[config.mk]
export PLATFORM = asap7
export DESIGN_NAME = serial_frame_rx
export DESIGN_NICKNAME = d
export VERILOG_FILES = /design/src/rtl/serial_frame_rx.sv
export SDC_FILE = /design/constraint.sdc
export NUM_CORES = 1
export LEC_CHECK = 0
export ABC_AREA = 0
export BUFFER_PORTS_ARGS = -buffer_cell BUFx2_ASAP7_75t_R
export CAP_MARGIN = 30
export CORE_MARGIN = 3
export CORE_UTILIZATION = 60
export CORNER = BC
export DETAILED_ROUTE_END_ITERATION = 8
export PLACE_DENSITY = 0.85
export SLEW_MARGIN = 10
export SYNTH_ARGS = -nofsm -noshare
export SYNTH_HDL_FRONTEND = slang
export SYNTH_SLANG_ARGS = --single-unit
[constraint.sdc]
# times in ps, capacitances in fF
create_clock -name clk -period 240 [get_ports clk]
set_input_delay 24 -clock clk [delete_from_list [all_inputs] [get_ports clk]]
set_output_delay 24 -clock clk [all_outputs]
set_load 1 [all_outputs]
[src/rtl/serial_frame_rx.sv]
// rtl/serial_frame_rx.sv - bit-serial frame receiver with mid-bit sampling and valid/ready output
module serial_frame_rx #(
   parameter int DATA_W     = 8,
   parameter int OVERSAMPLE = 16,
   parameter int PARITY_EN  = 1
) (
   input  logic              clk,
   input  logic              rst_n,
   input  logic              rx_i,
   output logic [DATA_W-1:0] out_data,
   output logic              out_valid,
   input  logic              out_ready,
   output logic              err_parity,
   output logic              err_frame,
   output logic              overrun,
   output logic              busy
);

   localparam int CW = (OVERSAMPLE > 2) ? $clog2(OVERSAMPLE) : 1;
   localparam int IW = (DATA_W > 1) ? $clog2(DATA_W) : 1;

   typedef enum logic [2:0] {
      S_IDLE,
      S_START,
      S_DATA,
      S_PARITY,
      S_STOP,
      S_BREAK
   } state_t;

   state_t            state_q;
   logic [1:0]        sync_q;
   logic [CW-1:0]     cnt_q;
   logic [IW-1:0]     idx_q;
   logic [DATA_W-1:0] shift_q;
   logic              par_err_q;
   logic              deliver_q;
   logic              err_parity_q;
   logic              err_frame_q;
   logic              overrun_q;
   logic              out_valid_q;
   logic [DATA_W-1:0] out_data_q;

   logic rx_s;
   logic mid_start;
   logic bit_tick;

   assign rx_s      = sync_q[1];
   assign mid_start = (cnt_q == CW'(OVERSAMPLE / 2 - 1));
   assign bit_tick  = (cnt_q == CW'(OVERSAMPLE - 1));

   assign out_data   = out_data_q;
   assign out_valid  = out_valid_q;
   assign err_parity = err_parity_q;
   assign err_frame  = err_frame_q;
   assign overrun    = overrun_q;
   assign busy       = (state_q != S_IDLE);

   // Two-flop synchronizer; resets to the idle-high line level
   always_ff @(posedge clk or negedge rst_n) begin
      if (!rst_n) begin
         sync_q <= 2'b11;
      end else begin
         sync_q <= {sync_q[0], rx_i};
      end
   end

   // Frame FSM: bit timing, data shifting, parity/stop evaluation and error pulses
   always_ff @(posedge clk or negedge rst_n) begin
      if (!rst_n) begin
         state_q      <= S_IDLE;
         cnt_q        <= '0;
         idx_q        <= '0;
         shift_q      <= '0;
         par_err_q    <= 1'b0;
         deliver_q    <= 1'b0;
         err_parity_q <= 1'b0;
         err_frame_q  <= 1'b0;
      end else begin
         deliver_q    <= 1'b0;
         err_parity_q <= 1'b0;
         err_frame_q  <= 1'b0;
         case (state_q)
            S_IDLE: begin
               if (!rx_s) begin
                  state_q   <= S_START;
                  cnt_q     <= '0;
                  par_err_q <= 1'b0;
               end
            end
            S_START: begin
               if (mid_start) begin
                  cnt_q <= '0;
                  idx_q <= '0;
                  // A line that is high again at mid-start was only a glitch
                  state_q <= rx_s ? S_IDLE : S_DATA;
               end else begin
                  cnt_q <= cnt_q + CW'(1);
               end
            end
            S_DATA: begin
               if (bit_tick) begin
                  cnt_q          <= '0;
                  shift_q[idx_q] <= rx_s;
                  if (idx_q == IW'(DATA_W - 1)) begin
                     state_q <= (PARITY_EN != 0) ? S_PARITY : S_STOP;
                  end else begin
                     idx_q <= idx_q + IW'(1);
                  end
               end else begin
                  cnt_q <= cnt_q + CW'(1);
               end
            end
            S_PARITY: begin
               if (bit_tick) begin
                  cnt_q     <= '0;
                  par_err_q <= (rx_s != ^shift_q);
                  state_q   <= S_STOP;
               end else begin
                  cnt_q <= cnt_q + CW'(1);
               end
            end
            S_STOP: begin
               if (bit_tick) begin
                  cnt_q <= '0;
                  // Framing error outranks parity; the line must return high before re-arming
                  if (!rx_s) begin
                     err_frame_q <= 1'b1;
                     state_q     <= S_BREAK;
                  end else if (par_err_q) begin
                     err_parity_q <= 1'b1;
                     state_q      <= S_IDLE;
                  end else begin
                     deliver_q <= 1'b1;
                     state_q   <= S_IDLE;
                  end
               end else begin
                  cnt_q <= cnt_q + CW'(1);
               end
            end
            S_BREAK: begin
               if (rx_s) begin
                  state_q <= S_IDLE;
               end
            end
            default: begin
               state_q <= S_IDLE;
            end
         endcase
      end
   end

   // Output holding register: load a finished word when the slot is free, else flag overrun
   always_ff @(posedge clk or negedge rst_n) begin
      if (!rst_n) begin
         out_valid_q <= 1'b0;
         out_data_q  <= '0;
         overrun_q   <= 1'b0;
      end else begin
         overrun_q <= 1'b0;
         if (deliver_q) begin
            if (!out_valid_q || out_ready) begin
               out_data_q  <= shift_q;
               out_valid_q <= 1'b1;
            end else begin
               overrun_q <= 1'b1;
            end
         end else if (out_valid_q && out_ready) begin
            out_valid_q <= 1'b0;
         end
      end
   end

endmodule
## Yosys cells after proc, flatten, opt, wreduce, memory -nomap -nowiden

Index checks and enable logic that the tools add are counted.

- Memories: 0
- Logic and storage cells: 93
- Bits of input ports: 4
- Memory bits (writable): 0
- Output and inout port bits: 13
- ROM bits: 0
- Bits in latches: 0
- Bits in registers: 34

- Magnitude comparators: 2
- Reduce and logical (&&, ||, !) cells: 19
- Eq/ne operators: 18
- Bitwise logic cells: 0
- Multipliers: 0
- Divide/modulo/power cells: 0
- Multiplexer cells: 40
- Shift operators: 0
- $add $sub $neg: 2

Operators by type and width:

| operator | number |
|---|---|
| $mux W3 | 11 |
| $mux W1 | 19 |
| $pmux W3 S6 | 1 |
| $ne A2 B2 Y1 const B | 8 |
| $mux W4 | 3 |
| $pmux W4 S3 | 1 |
| $eq A3 B3 Y1 const B | 3 |
| $bwmux W8 | 1 |
| $reduce_and A2 Y1 | 4 |
| $reduce_xor A8 Y1 | 1 |
| $reduce_and A7 Y1 | 1 |
| $eq A3 B2 Y1 const B | 2 |
| $pmux W3 S2 | 1 |
| $reduce_bool A2 Y1 | 3 |
| $reduce_bool A3 Y1 | 2 |
| $add A4 B1 Y4 const B | 1 |
| $eq A4 B3 Y1 const B | 1 |
| $eq A4 B4 Y1 const B | 1 |
| $lt A3 B4 Y1 const B | 1 |
| $reduce_and A4 Y1 | 1 |
| $add A3 B1 Y3 const B | 1 |
| $demux W1 S3 | 1 |
| $eq A3 B1 Y1 const B | 1 |
| $ge A3 B1 Y1 const B | 1 |
| 10 further kinds | 11 |

## Longest topological paths before layout

Gate-level depths: netlist of the first run.

- Depth in word-level cells: 5
- Gate-level depth with buffers: 6
- Depth with buffers taken out: 5

## Least setup slack after synthesis of the first run

No wires, ideal clock.

- Path kind: register to register
- Start point: reg cnt_q[1]
- End point: reg idx_q[2]
- Path buffers: 0
- Cell stages (with the launch flop): 5
- Arrival time: 166.4 ps
- Setup slack: 58.6 ps
- Library setup time: 15.0 ps
- Data required time: 225.0 ps
- Clock period less this slack: 181.4 ps
- Cells stage by stage: DFFASRHQNx1 OR3x1 OR5x1 OR4x1 NAND2x1

- Word-level cells in the longest chain between the ends: 3
- Elaborated cells on any way between the ends: 5
- Those cells by class: eq/ne (4); reduce/logical (1)

Ends and longest elaborated chain:

| what | line | text |
|---|---|---|
| start: declaration | 33 | `logic [CW-1:0] cnt_q;` |
| start signal: assignment | 98 | `cnt_q <= cnt_q + CW'(1);` |
| start signal: assignment | 111 | `cnt_q <= cnt_q + CW'(1);` |
| start signal: assignment | 120 | `cnt_q <= cnt_q + CW'(1);` |
| $eq A4 B4 Y1 or $eq A4 B3 Y1 (tied branches) | 50, 49 |  |
| $ne A2 B2 Y1 (no line) | -- |  |
| $reduce_and A4 Y1 (no line) * | -- |  |
| end signal: assignment | 108 | `idx_q <= idx_q + IW'(1);` |
| end: declaration | 34 | `logic [IW-1:0] idx_q;` |

Every way passes the cells marked *; elsewhere a longest branch is shown, timed or not.
A chain may end at the register's enable or synchronous reset.

## Worst setup path in the final report of the first run

- Start point: reg state_q[2]
- End point: out busy

- Word-level cells in the longest chain between the ends: 1

Ends and longest elaborated chain:

| what | line | text |
|---|---|---|
| start: declaration | 31 | `state_t state_q;` |
| start signal: assignment | 96 | `state_q <= rx_s ? S_IDLE : S_DATA;` |
| start signal: assignment | 106 | `state_q <= (PARITY_EN != 0) ? S_PARITY : S_STOP;` |
| $reduce_bool A3 Y1 | 57 | `assign busy = (state_q != S_IDLE);` |
| end: declaration | 16 | `output logic busy` |

No other way between the ends.

==> out/metrics.yaml, run 1 <==
status: "complete, no violations"
htree_num_levels: 2
dp_hpwl_um: 347.8
setup_ws_ps: 35.03
worst-setup-path-type: "reg -> out"
grt_max_degree: 35
fmax_mhz: 4879
diodes: 0
end_kind: "primary output"
grt-ovfl-total: 0
rsz0062_at_grt: "no"
max-slew-margin-rel_pct: 64.42
cp.required_ps: 216
crit_arrival_ps: 181
portBuffers: 16
crit_fanout: 9
placed_cell_area_sq_um: 31.58
critPathLaunchType: "flip-flop"
setup_violations: 0
design_area_sq_um: 32.64
period_needed_ps: 205.0
maxCapViolations: 0
synth.area.top_cells: "DFFASRHQNx1 (46%), NAND2x1 (7.7%), OA21x2 (7.6%)"
core_area_sq_um: 44.09
stdcell_count: 299
ys_seq_area_share_pct: 45.66
drive_gt1_share_pct: 27.09
hold_buffers: 3
clkLatencyLatePin_ps: 38
synthCells: 199
nFillCells: 229
clockRootBuffer: "BUFx2"
yosys_warnings: 1
route.m3.wl_um: 229
place_ws_ps: 43.42
via_per_inst: 6.301
m2_length_um: 189
nets: 254
rows: 24
die_h_um: 12.86
cts_tree: "done"
ys_types: 29
leakage_nw: 16.02
routed_wl_um: 459
totalNegativeSetupSlack_ps: 0
multi_input_area_sq_um: 13.18
finalMaxSlewViolations: 0
ant_nets: 0
clock_sinks: 34
wl_m4_um: 33
synth_ff_type: "DFFASRHQNx1"
irDropWorstVdd_uv: 4968
hp-class: "in -> async"
dp.cells: 288
die-area_sq_um: 165.3
synth_top_area_cell: "DFFASRHQNx1"
ys_async_sr_fraction_pct: 100.0
synth_top_area_share_pct: 45.66
ctsResizeCount: 0
drt_iter0_markers: 65
boundaryPins: 17
globalplace.congestion: 0.5115
cts_made_buffers: 5
post-route-period-util_pct: 85.41
gr-usage-all-layers_pct: 3.456
drc_errors: 0
r2r_slack_ps: 39
post-cts-setup-buffers: 0
grt_pass1_vias: 1637
vias: 1884
fin_skew_ps: 3.535
avgSynthCellArea_sq_um: 0.1418
tightest_slew_ps: 113.9
die_x_um: 12.86
drtPass1Iterations: 4
cts.reportedPaths.clkPinSlew_ps: 23
power_density_nw_per_um2: 19420
clockBufferDepth: 2
netlist_area_sq_um: 28.23
grt_pass1_wl_um: 763
seqCellArea_sq_um: 12.89
post_drt_wl_per_cell_um: 1.535
start_util_pct: 64.02
hold_viol: 0
area_delta_synth_final_pct: 15.65
ys_ff_latch: 34
-- synthesized netlist by cell type (3+ instances only) --
cell and n:
AOI21x1 9, NOR2x1 8, AO21x1 8, AND3x1 12
NAND2x1 25, BUFx2 9, INVx1 24, OA21x2 21
OR3x1 10, XNOR2x2 8, AND2x2 3, OR5x1 4
DFFASRHQNx1 34, AND4x1 6
-- state kept, by name, summed over array words and instances (netlist names) --
name and cells:
cnt_q 4, deliver_q 1, err_frame 1, err_parity 1, idx_q 3, out_data 8, out_valid 1, overrun 1
par_err_q 1, shift_q 8, state_q 3, sync_q 2
-- logic make-up after synthesis --
kind of cell           count (synthesis)  share of synthesized area (%)
AO/OA/AOI/OAI                         43                          16.17
XOR/XNOR                               9                          5.114
other                                  1                         0.1550
flip-flops                            34                          45.66
AND/OR/NAND/NOR                       75                          25.41
buffers and inverters                 37                          7.490
-- metrics by stage --
stage	util, %	power (W)	hold WS [ps]
final	74.04	0.0006340	2.001
after global routing	74.04	0.0006545	3.083
after CTS	74.04	0.0006340	3.255
after detailed placement	71.63	0.0004861	25.56
after global placement	71.63	0.0004826	25.24
after floorplan	-	0.0004721	-1.792
-- cell usage in the layout (no fill, tap or decap) --
master	instances
BUFx3	4
AO21x1	8
BUFx8	1
AOI21x1	9
NOR2x1	8
BUFx2	25
INVx2	1
NOR3x1	1
OR4x1	2
TIEHIx1	34
NAND2x1	25
OA21x2	21
XNOR2x2	8
AND3x1	12
AND5x1	2
OR3x1	10
OAI22x1	1
AOI211x1	1
NOR3x2	1
OR3x4	1
AND4x1	6
OA211x2	1
DFFASRHQNx1	34
OAI21x1	2
AND2x2	3
BUFx12	1
OR5x1	4
XOR2x2	1
INVx1	24
-- routing by layer --
layer  share of wire (%)  vias to the layer above  track usage, %
M4                   7.2                       11           1.106
M5                   1.3                        0          0.7333
M1                     -                      730               -
M3                    50                       90           6.636
M6                     0                        0               0
M7                     0                        -               0
M2                    41                     1053           8.232
-- worst max-delay path: stages, from the launching register on --
cell	delay, ps
DFFASRHQNx1	63
BUFx3	27
AND3x1	26
INVx1	10
BUFx2	15
-- power breakdown --
part	internal (W)	switching [W]
clock network	0.0000800	0.0000701
registers	0.000172	0.0000557
logic	0.000126	0.000130
-- final timing paths --
kind	start	end	depth (start not counted)
setup / recovery	state_q[2]	busy	4
hold / removal	rst_n	out_data[4]	1
setup reg to reg	cnt_q[0]	idx_q[2]	4
hold reg to reg	sync_q[0]	sync_q[1]	1
max in group asynchronous	rst_n	sync_q[0]	1
min in group clk	out_ready	out_valid	3
-- area by class of cell --
cell class | count | area share, %
Clock buffer | 8 | 2.590
Inverter | 25 | 3.394
Multi-Input combinational cell | 127 | 40.38
Sequential cell | 34 | 39.48
Tap cell | 48 | 4.288
Tie cell | 34 | 4.556
Timing Repair Buffer | 23 | 5.315
Power figures use the tool's default switching activity.
==> inputs of run 2 (changes only) <==
--- a/config.mk
+++ b/config.mk
@@ -9,10 +9,10 @@
 export BUFFER_PORTS_ARGS = -buffer_cell BUFx2_ASAP7_75t_R
 export CAP_MARGIN = 30
 export CORE_MARGIN = 3
-export CORE_UTILIZATION = 60
+export CORE_UTILIZATION = 35
 export CORNER = BC
 export DETAILED_ROUTE_END_ITERATION = 8
-export PLACE_DENSITY = 0.85
+export PLACE_DENSITY = 0.57
 export SLEW_MARGIN = 10
 export SYNTH_ARGS = -nofsm -noshare
 export SYNTH_HDL_FRONTEND = slang
==> out/metrics.yaml, run 2 (synthesis results as in run 1) <==
status: "finished, violations left"  # was complete, no violations
violations: "hold timing"
die-area_sq_um: 224.4  # was 165.3 sq um
period_needed_ps: 199.8  # was 205.0 ps
seqCellArea_sq_um: 12.89  # unchanged
hold_viol: 2  # was 0
max-slew-margin-rel_pct: 63.56  # was 64.42%
use_m4_pct: 0.9352  # was 1.106%
crit_arrival_ps: 226  # was 181 ps
pwr-share-comb_pct: 39.2  # was 40.4%
startpoint: "cnt_q[0]"  # was state_q[2]
fin_util_pct: 42.99  # was 74.04%
drt_iter0_markers: 17  # was 65
die_x_um: 14.98  # was 12.86 um
leakage_nw: 16.06  # was 16.02 nW
start_util_pct: 36.67  # was 64.02%
clock_sinks: 34  # unchanged
crit_fanout: 7  # was 9
grt_most_used_layer: "M2"  # unchanged
rsz0062_at_grt: "no"  # unchanged
post-route-period-util_pct: 83.25  # was 85.41%
diodes: 0  # unchanged
fin_skew_ps: 2.763  # was 3.535 ps
die_h_um: 14.98  # was 12.86 um
critPathLaunchType: "flip-flop"  # unchanged
end_kind: "flip-flop"  # was primary output
multi_input_area_sq_um: 13.18  # unchanged
drive_gt1_share_pct: 26.80  # was 27.09%
totalNegativeSetupSlack_ps: 0  # unchanged
mostFrequentLayoutCells: "DFFASRHQNx1 (34), TIEHIx1 (34), NAND2x1 (25), INVx1 (24), BUFx2 (24)"  # was DFFASRHQNx1 (34), TIEHIx1 (34), NAND2x1 (25), BUFx2 (25), INVx1 (24)
nFillCells: 418  # was 229
core_area_sq_um: 76.98  # was 44.09 sq um
m3_usage_pct: 5.158  # was 6.636%
p_int_w: 0.0003824  # was 0.0003780 W
grt-ovfl-total: 0  # unchanged
fin_hold_ws_ps: -0.8441  # was 2.001 ps
switching_share_pct: 40.47  # was 40.38%
worst-setup-path-type: "reg -> reg"  # was reg -> out
cts_tree: "done"  # unchanged
nets: 254  # unchanged
portBuffers: 16  # unchanged
routed_wl_um: 501  # was 459 um
power_density_nw_per_um2: 19410  # was 19420 nW/um^2
maxCapViolations: 0  # unchanged
grt_max_degree: 35  # unchanged
drc_errors: 0  # unchanged
ant_nets: 0  # unchanged
via_per_inst: 5.920  # was 6.301
hp-class: "in -> async"  # unchanged
finalMaxSlewViolations: 0  # unchanged
area_delta_synth_final_pct: 17.25  # was 15.65%
cp.required_ps: 266  # was 216 ps
fmax_mhz: 5005  # was 4879 MHz
cts.reportedPaths.clkPinSlew_ps: 24  # was 23 ps
sequentialPowerShare_pct: 36.2  # was 35.9%
tightest_slew_ps: 116.6  # was 113.9 ps
gr-usage-all-layers_pct: 2.812  # was 3.456%
m2_length_um: 228  # was 189 um
irDropWorstVdd_uv: 4450  # was 4968 uV
route.m3.wl_um: 230  # was 229 um
boundaryPins: 17  # unchanged
clockRootBuffer: "BUFx2"  # unchanged
clkLatencyLatePin_ps: 38  # about the same
clockBufferDepth: 2  # unchanged
setup_violations: 0  # unchanged
drtPass1Iterations: 2  # was 4
post_drt_wl_per_cell_um: 1.596  # was 1.535 um
grt_pass1_wl_um: 829  # was 763 um
rr_startpoint: "cnt_q[0]"  # unchanged
dp_hpwl_um: 370.5  # was 347.8 um
ctsResizeCount: 0  # unchanged
pwr-share-clk_pct: 24.6  # was 23.7%
globalplace.congestion: 0.4977  # was 0.5115
rows: 32  # was 24
cts_made_buffers: 5  # unchanged
grt_pass1_vias: 1680  # was 1637
htree_num_levels: 2  # unchanged
vias: 1859  # was 1884
p_sw_w: 0.0002599  # was 0.0002560 W
m2_usage_pct: 6.720  # was 8.232%
wl_m4_um: 28  # was 33 um
power_w: 0.0006423  # was 0.0006340 W
==> run 2: layer usage <==
metal | vias up | share of wire (%)
M6 | 0 | 0
M2 | 1028 | 46
M5 | 0 | 2.6
M7 | - | 0
M4 | 13 | 5.6
M3 | 89 | 46
M1 | 729 | -
==> run 2: worst max-delay path: stages, from the launching register on <==
cell and delay [ps]:
DFFASRHQNx1 68, OR3x1 36, OR5x1 42, OR4x1 30
NAND2x1 10
==> run 2: power groups by stage <==
stage	clock, W	sequential (W)	combinational (W)
finish	0.000158	0.000232	0.000252
global route	0.000166	0.000236	0.000264
CTS	0.000160	0.000232	0.000253
detailed placement	0	0.000237	0.000251
global placement	0	0.000237	0.000251
floorplan	0	0.000205	0.000268
==> run 2: timing repair <==
item                                   4_1_cts  5_1_grt
setup buffers                                0        0
hold buffers                                 3        0
endpoints found under the hold margin        3        0
==> run 2: per-stage QoR <==
stage	instance area, sq um	setup slack (ps)	std cells
6_report	33.10	40.19	314
5_1_grt	33.10	32.87	314
4_1_cts	33.10	38.14	314
3_5_place_dp	32.05	43.67	304
3_3_place_gp	32.05	46.20	304
2_1_floorplan	29.67	58.60	232
==> run 2: path summary, 6_finish.rpt <==
check | slack (ps) | to | cells past startpoint
worst max-delay path | 40 | idx_q[2] | 4
max in group asynchronous | 192 | sync_q[0] | 1
min in group clk | 3 | out_valid | 3
worst min register to register | 32 | sync_q[1] | 1
worst max register to register | 40 | idx_q[2] | 4
worst min-delay path | -0.8 | out_valid | 1
==> run 2: final cells by class <==
class | instances | area share, %
Tap cell | 64 | 5.639
Tie cell | 34 | 4.493
Clock buffer | 7 | 2.511
Sequential cell | 34 | 38.94
Inverter | 25 | 3.348
Multi-Input combinational cell | 127 | 39.82
Timing Repair Buffer | 23 | 5.242
==> inputs of run 3 (changes only) <==
--- a/config.mk
+++ b/config.mk
@@ -5,7 +5,7 @@
 export SDC_FILE = /design/constraint.sdc
 export NUM_CORES = 1
 export LEC_CHECK = 0
-export ABC_AREA = 0
+export ABC_AREA = 1
 export BUFFER_PORTS_ARGS = -buffer_cell BUFx2_ASAP7_75t_R
 export CAP_MARGIN = 30
 export CORE_MARGIN = 3
==> constraint.sdc (replaced) <==
# times in ps, capacitances in fF
create_clock -name clk -period 185 [get_ports clk]
set_input_delay 18.5 -clock clk [delete_from_list [all_inputs] [get_ports clk]]
set_output_delay 18.5 -clock clk [all_outputs]
set_load 1 [all_outputs]
==> out/metrics.yaml, run 3 <==
clockRootBuffer: "BUFx2"  # unchanged
wl_m4_um: 25  # was 28 um
nFillCells: 443  # was 418
ys_seq_area_share_pct: 43.14  # was 45.66%
die_x_um: 15.24  # was 14.98 um
rr_startpoint: "state_q[2]"  # was cnt_q[0]
violations: "hold timing"  # unchanged
start_util_pct: 36.52  # was 36.67%
cts_tree: "done"  # unchanged
finalMaxSlewViolations: 0  # unchanged
post_drt_wl_per_cell_um: 1.353  # was 1.596 um
cts_made_buffers: 5  # unchanged
portBuffers: 16  # unchanged
rsz0062_at_grt: "yes"  # was no
mostFrequentLayoutCells: "DFFASRHQNx1 (34), TIEHIx1 (34), INVx1 (31), NAND2x1 (29), BUFx2 (26)"  # was DFFASRHQNx1 (34), TIEHIx1 (34), NAND2x1 (25), INVx1 (24), BUFx2 (24)
m2_length_um: 216  # was 228 um
netlist_area_sq_um: 29.87  # was 28.23 sq um
r2r_slack_ps: 4  # was 40 ps
nets: 302  # was 254
synthCells: 215  # was 199
seqCellArea_sq_um: 12.89  # unchanged
startpoint: "state_q[2]"  # was cnt_q[0]
r2r_cells: 9  # was 4
crit_slowest_cell: "DFFASRHQNx1"  # unchanged
timing.rr.end: "state_q[0]"  # was idx_q[2]
hp-class: "in -> async"  # unchanged
grt-ovfl-total: 0  # unchanged
clkLatencyLatePin_ps: 38  # about the same
max-slew-margin-rel_pct: 74.87  # was 63.56%
synthTopCellsByCount: "DFFASRHQNx1 (34), NAND2x1 (32), INVx1 (31), NOR2x1 (16), OAI21x1 (13)"  # was DFFASRHQNx1 (34), NAND2x1 (25), INVx1 (24), OA21x2 (21), AND3x1 (12)
drive_gt1_share_pct: 36.12  # was 26.80%
cts.reportedPaths.clkPinSlew_ps: 24  # about the same
fin_skew_ps: 3.541  # was 2.763 ps
vias: 1905  # was 1859
synth.area.top_cells: "DFFASRHQNx1 (43%), NAND2x1 (9.4%), OAI21x1 (5.1%)"  # was DFFASRHQNx1 (46%), NAND2x1 (7.7%), OA21x2 (7.6%)
via_per_inst: 5.219  # was 5.920
period_needed_ps: 181.3  # was 199.8 ps
synth_ff_type: "DFFASRHQNx1"  # unchanged
leakage_nw: 20.84  # was 16.06 nW
synth.most_common_cell: "DFFASRHQNx1"  # unchanged
ys_ff_latch: 34  # unchanged
grt_max_degree: 25  # was 35
drtPass1Iterations: 2  # unchanged
post-route-period-util_pct: 98.00  # was 83.25%
clock_sinks: 34  # unchanged
synth_top_area_cell: "DFFASRHQNx1"  # unchanged
avgSynthCellArea_sq_um: 0.1389  # was 0.1418 sq um
die-area_sq_um: 232.2  # was 224.4 sq um
crit_buf_inv: 3  # was 0
die_h_um: 15.24  # was 14.98 um
globalplace.congestion: 0.5129  # was 0.4977
clockBufferDepth: 2  # unchanged
tightest_slew_ps: 80.41  # was 116.6 ps
dp.cells: 347  # was 304
drt_iter0_markers: 14  # was 17
grt_pass1_wl_um: 843  # was 829 um
area_delta_synth_final_pct: 26.94  # was 17.25%
core_area_sq_um: 81.79  # was 76.98 sq um
setup_violations: 0  # unchanged
diodes: 0  # unchanged
ant_nets: 0  # unchanged
critPathLaunchType: "flip-flop"  # unchanged
ys_types: 28  # was 29
synth_top_area_share_pct: 43.14  # was 45.66%
end_kind: "flip-flop"  # unchanged
route.m3.wl_um: 239  # was 230 um
fin_util_pct: 46.36  # was 42.99%
irDropWorstVdd_uv: 8071  # was 4450 uV
routed_wl_um: 494  # was 501 um
ys_async_sr_fraction_pct: 100.0  # unchanged
maxCapViolations: 0  # unchanged
setup_ws_ps: 3.705  # was 40.19 ps
multi_input_area_sq_um: 14.77  # was 13.18 sq um
totalNegativeSetupSlack_ps: 0  # unchanged
cp.required_ps: 213  # was 266 ps
hold_viol: 2  # unchanged
power_density_nw_per_um2: 32570  # was 19410 nW/um^2
dp_hpwl_um: 400  # was 370.5 um
path_cells: "BUFx3 > INVx4 > NOR2x2 > NAND2x2 > NOR2x2 > OR3x2 > INVx3 > AOI21x1 > NOR2x2"  # was OR3x1 > OR5x1 > OR4x1 > NAND2x1
yosys_warnings: 1  # unchanged
worst-setup-path-type: "reg -> reg"  # unchanged
crit_fanout: 4  # was 7
grt_pass1_vias: 1829  # was 1680
gr-usage-all-layers_pct: 2.737  # was 2.812%
status: "finished, violations left"  # unchanged
max_stage_delay_ps: 46  # was 68 ps
rows: 33  # was 32
worst_path_dominant_cell_family: "simple AND/OR/NAND/NOR gates"  # unchanged
place_ws_ps: 3.288  # was 43.67 ps
cpMostUsedCell: "NOR2x2"
top_layer_used: "M5"  # unchanged
drc_errors: 0  # unchanged
crit_arrival_ps: 209  # was 226 ps
fin_hold_ws_ps: -0.2502  # was -0.8441 ps
boundaryPins: 17  # unchanged
htree_num_levels: 2  # unchanged
stdcell_count: 365  # was 314
fmax_mhz: 5516  # was 5005 MHz
==> run 3: changes by cell type in the layout (fill, tap and decap cells not counted), sizes merged, moves of 6 or more <==
cell	delta
NOR2	+16
OR3	-10
INV	+16
BUF	+25
NAND2	+14
OA21	-12
AND3	-6
OAI21	+11
==> run 3: stage by stage <==
stage / area (sq um) / total power, W / hold slack [ps]
CTS: 37.47 / 0.001221 / 0.3362
global placement: 35.98 / 0.0009939 / 19.88
finish: 37.92 / 0.001235 / -0.2502
detailed placement: 35.98 / 0.001000 / 19.86
global route: 37.92 / 0.001290 / 0.5766
floorplan: 31.32 / 0.0008432 / -7.292
==> run 3: cell families after synthesis <==
logic type      count (synthesis)  synth area share (%)
xor+xnor                        9                 4.832
flops                          34                 43.14
compound gates                 41                 14.59
simple gates                   85                 29.38
other cells                     1                0.1464
buf+inv                        45                 7.906
==> run 3: how the worst max path moves through the flow <==
| stage | end | slack (ps) | cells past startpoint |
|---|---|---|---|
| finish | state_q[0] | 4 | 9 |
| global route | shift_q[3] | -2 | 9 |
| CTS | state_q[1] | 2 | 9 |
| detailed placement | state_q[1] | 3 | 8 |
| global placement | state_q[2] | 5 | 9 |
| floorplan | state_q[0] | -9 | 8 |
==> run 3: per-layer routing <==
| layer | up-vias | track usage (%) |
|---|---|---|
| M1 | 797 | - |
| M2 | 1034 | 6.348 |
| M3 | 62 | 5.286 |
| M4 | 12 | 0.7153 |
| M5 | 0 | 0.9171 |
| M6 | 0 | 0 |
| M7 | - | 0 |
==> run 3: repair_timing <==
item,CTS,global route
endpoints found under the setup margin,2,10
resized for setup,1,4
endpoints found under the hold margin,24,0
hold buffers,5,0
setup buffers,2,3
pin swaps,0,9
==> run 3: layout make-up <==
class	count	area share, %
Multi-Input combinational cell	135	38.95
Tie cell	34	3.922
Clock buffer	8	2.345
Inverter	41	5.383
Tap cell	66	5.075
Sequential cell	34	33.99
Timing Repair Buffer	47	10.34
==> run 3: where the power goes <==
part           leakage, nW  switching (W)  internal [W]
clock                0.674      0.0000935      0.000109
combinational         16.5       0.000398      0.000328
sequential            3.63      0.0000359      0.000271
==> run 3: worst reg2reg max path, stage by stage, from the launching register on <==
cell	delay, ps
DFFASRHQNx1	46
BUFx3	18
INVx4	6
NOR2x2	10
NAND2x2	15
NOR2x2	12
OR3x2	34
INVx3	11
AOI21x1	12
NOR2x2	8
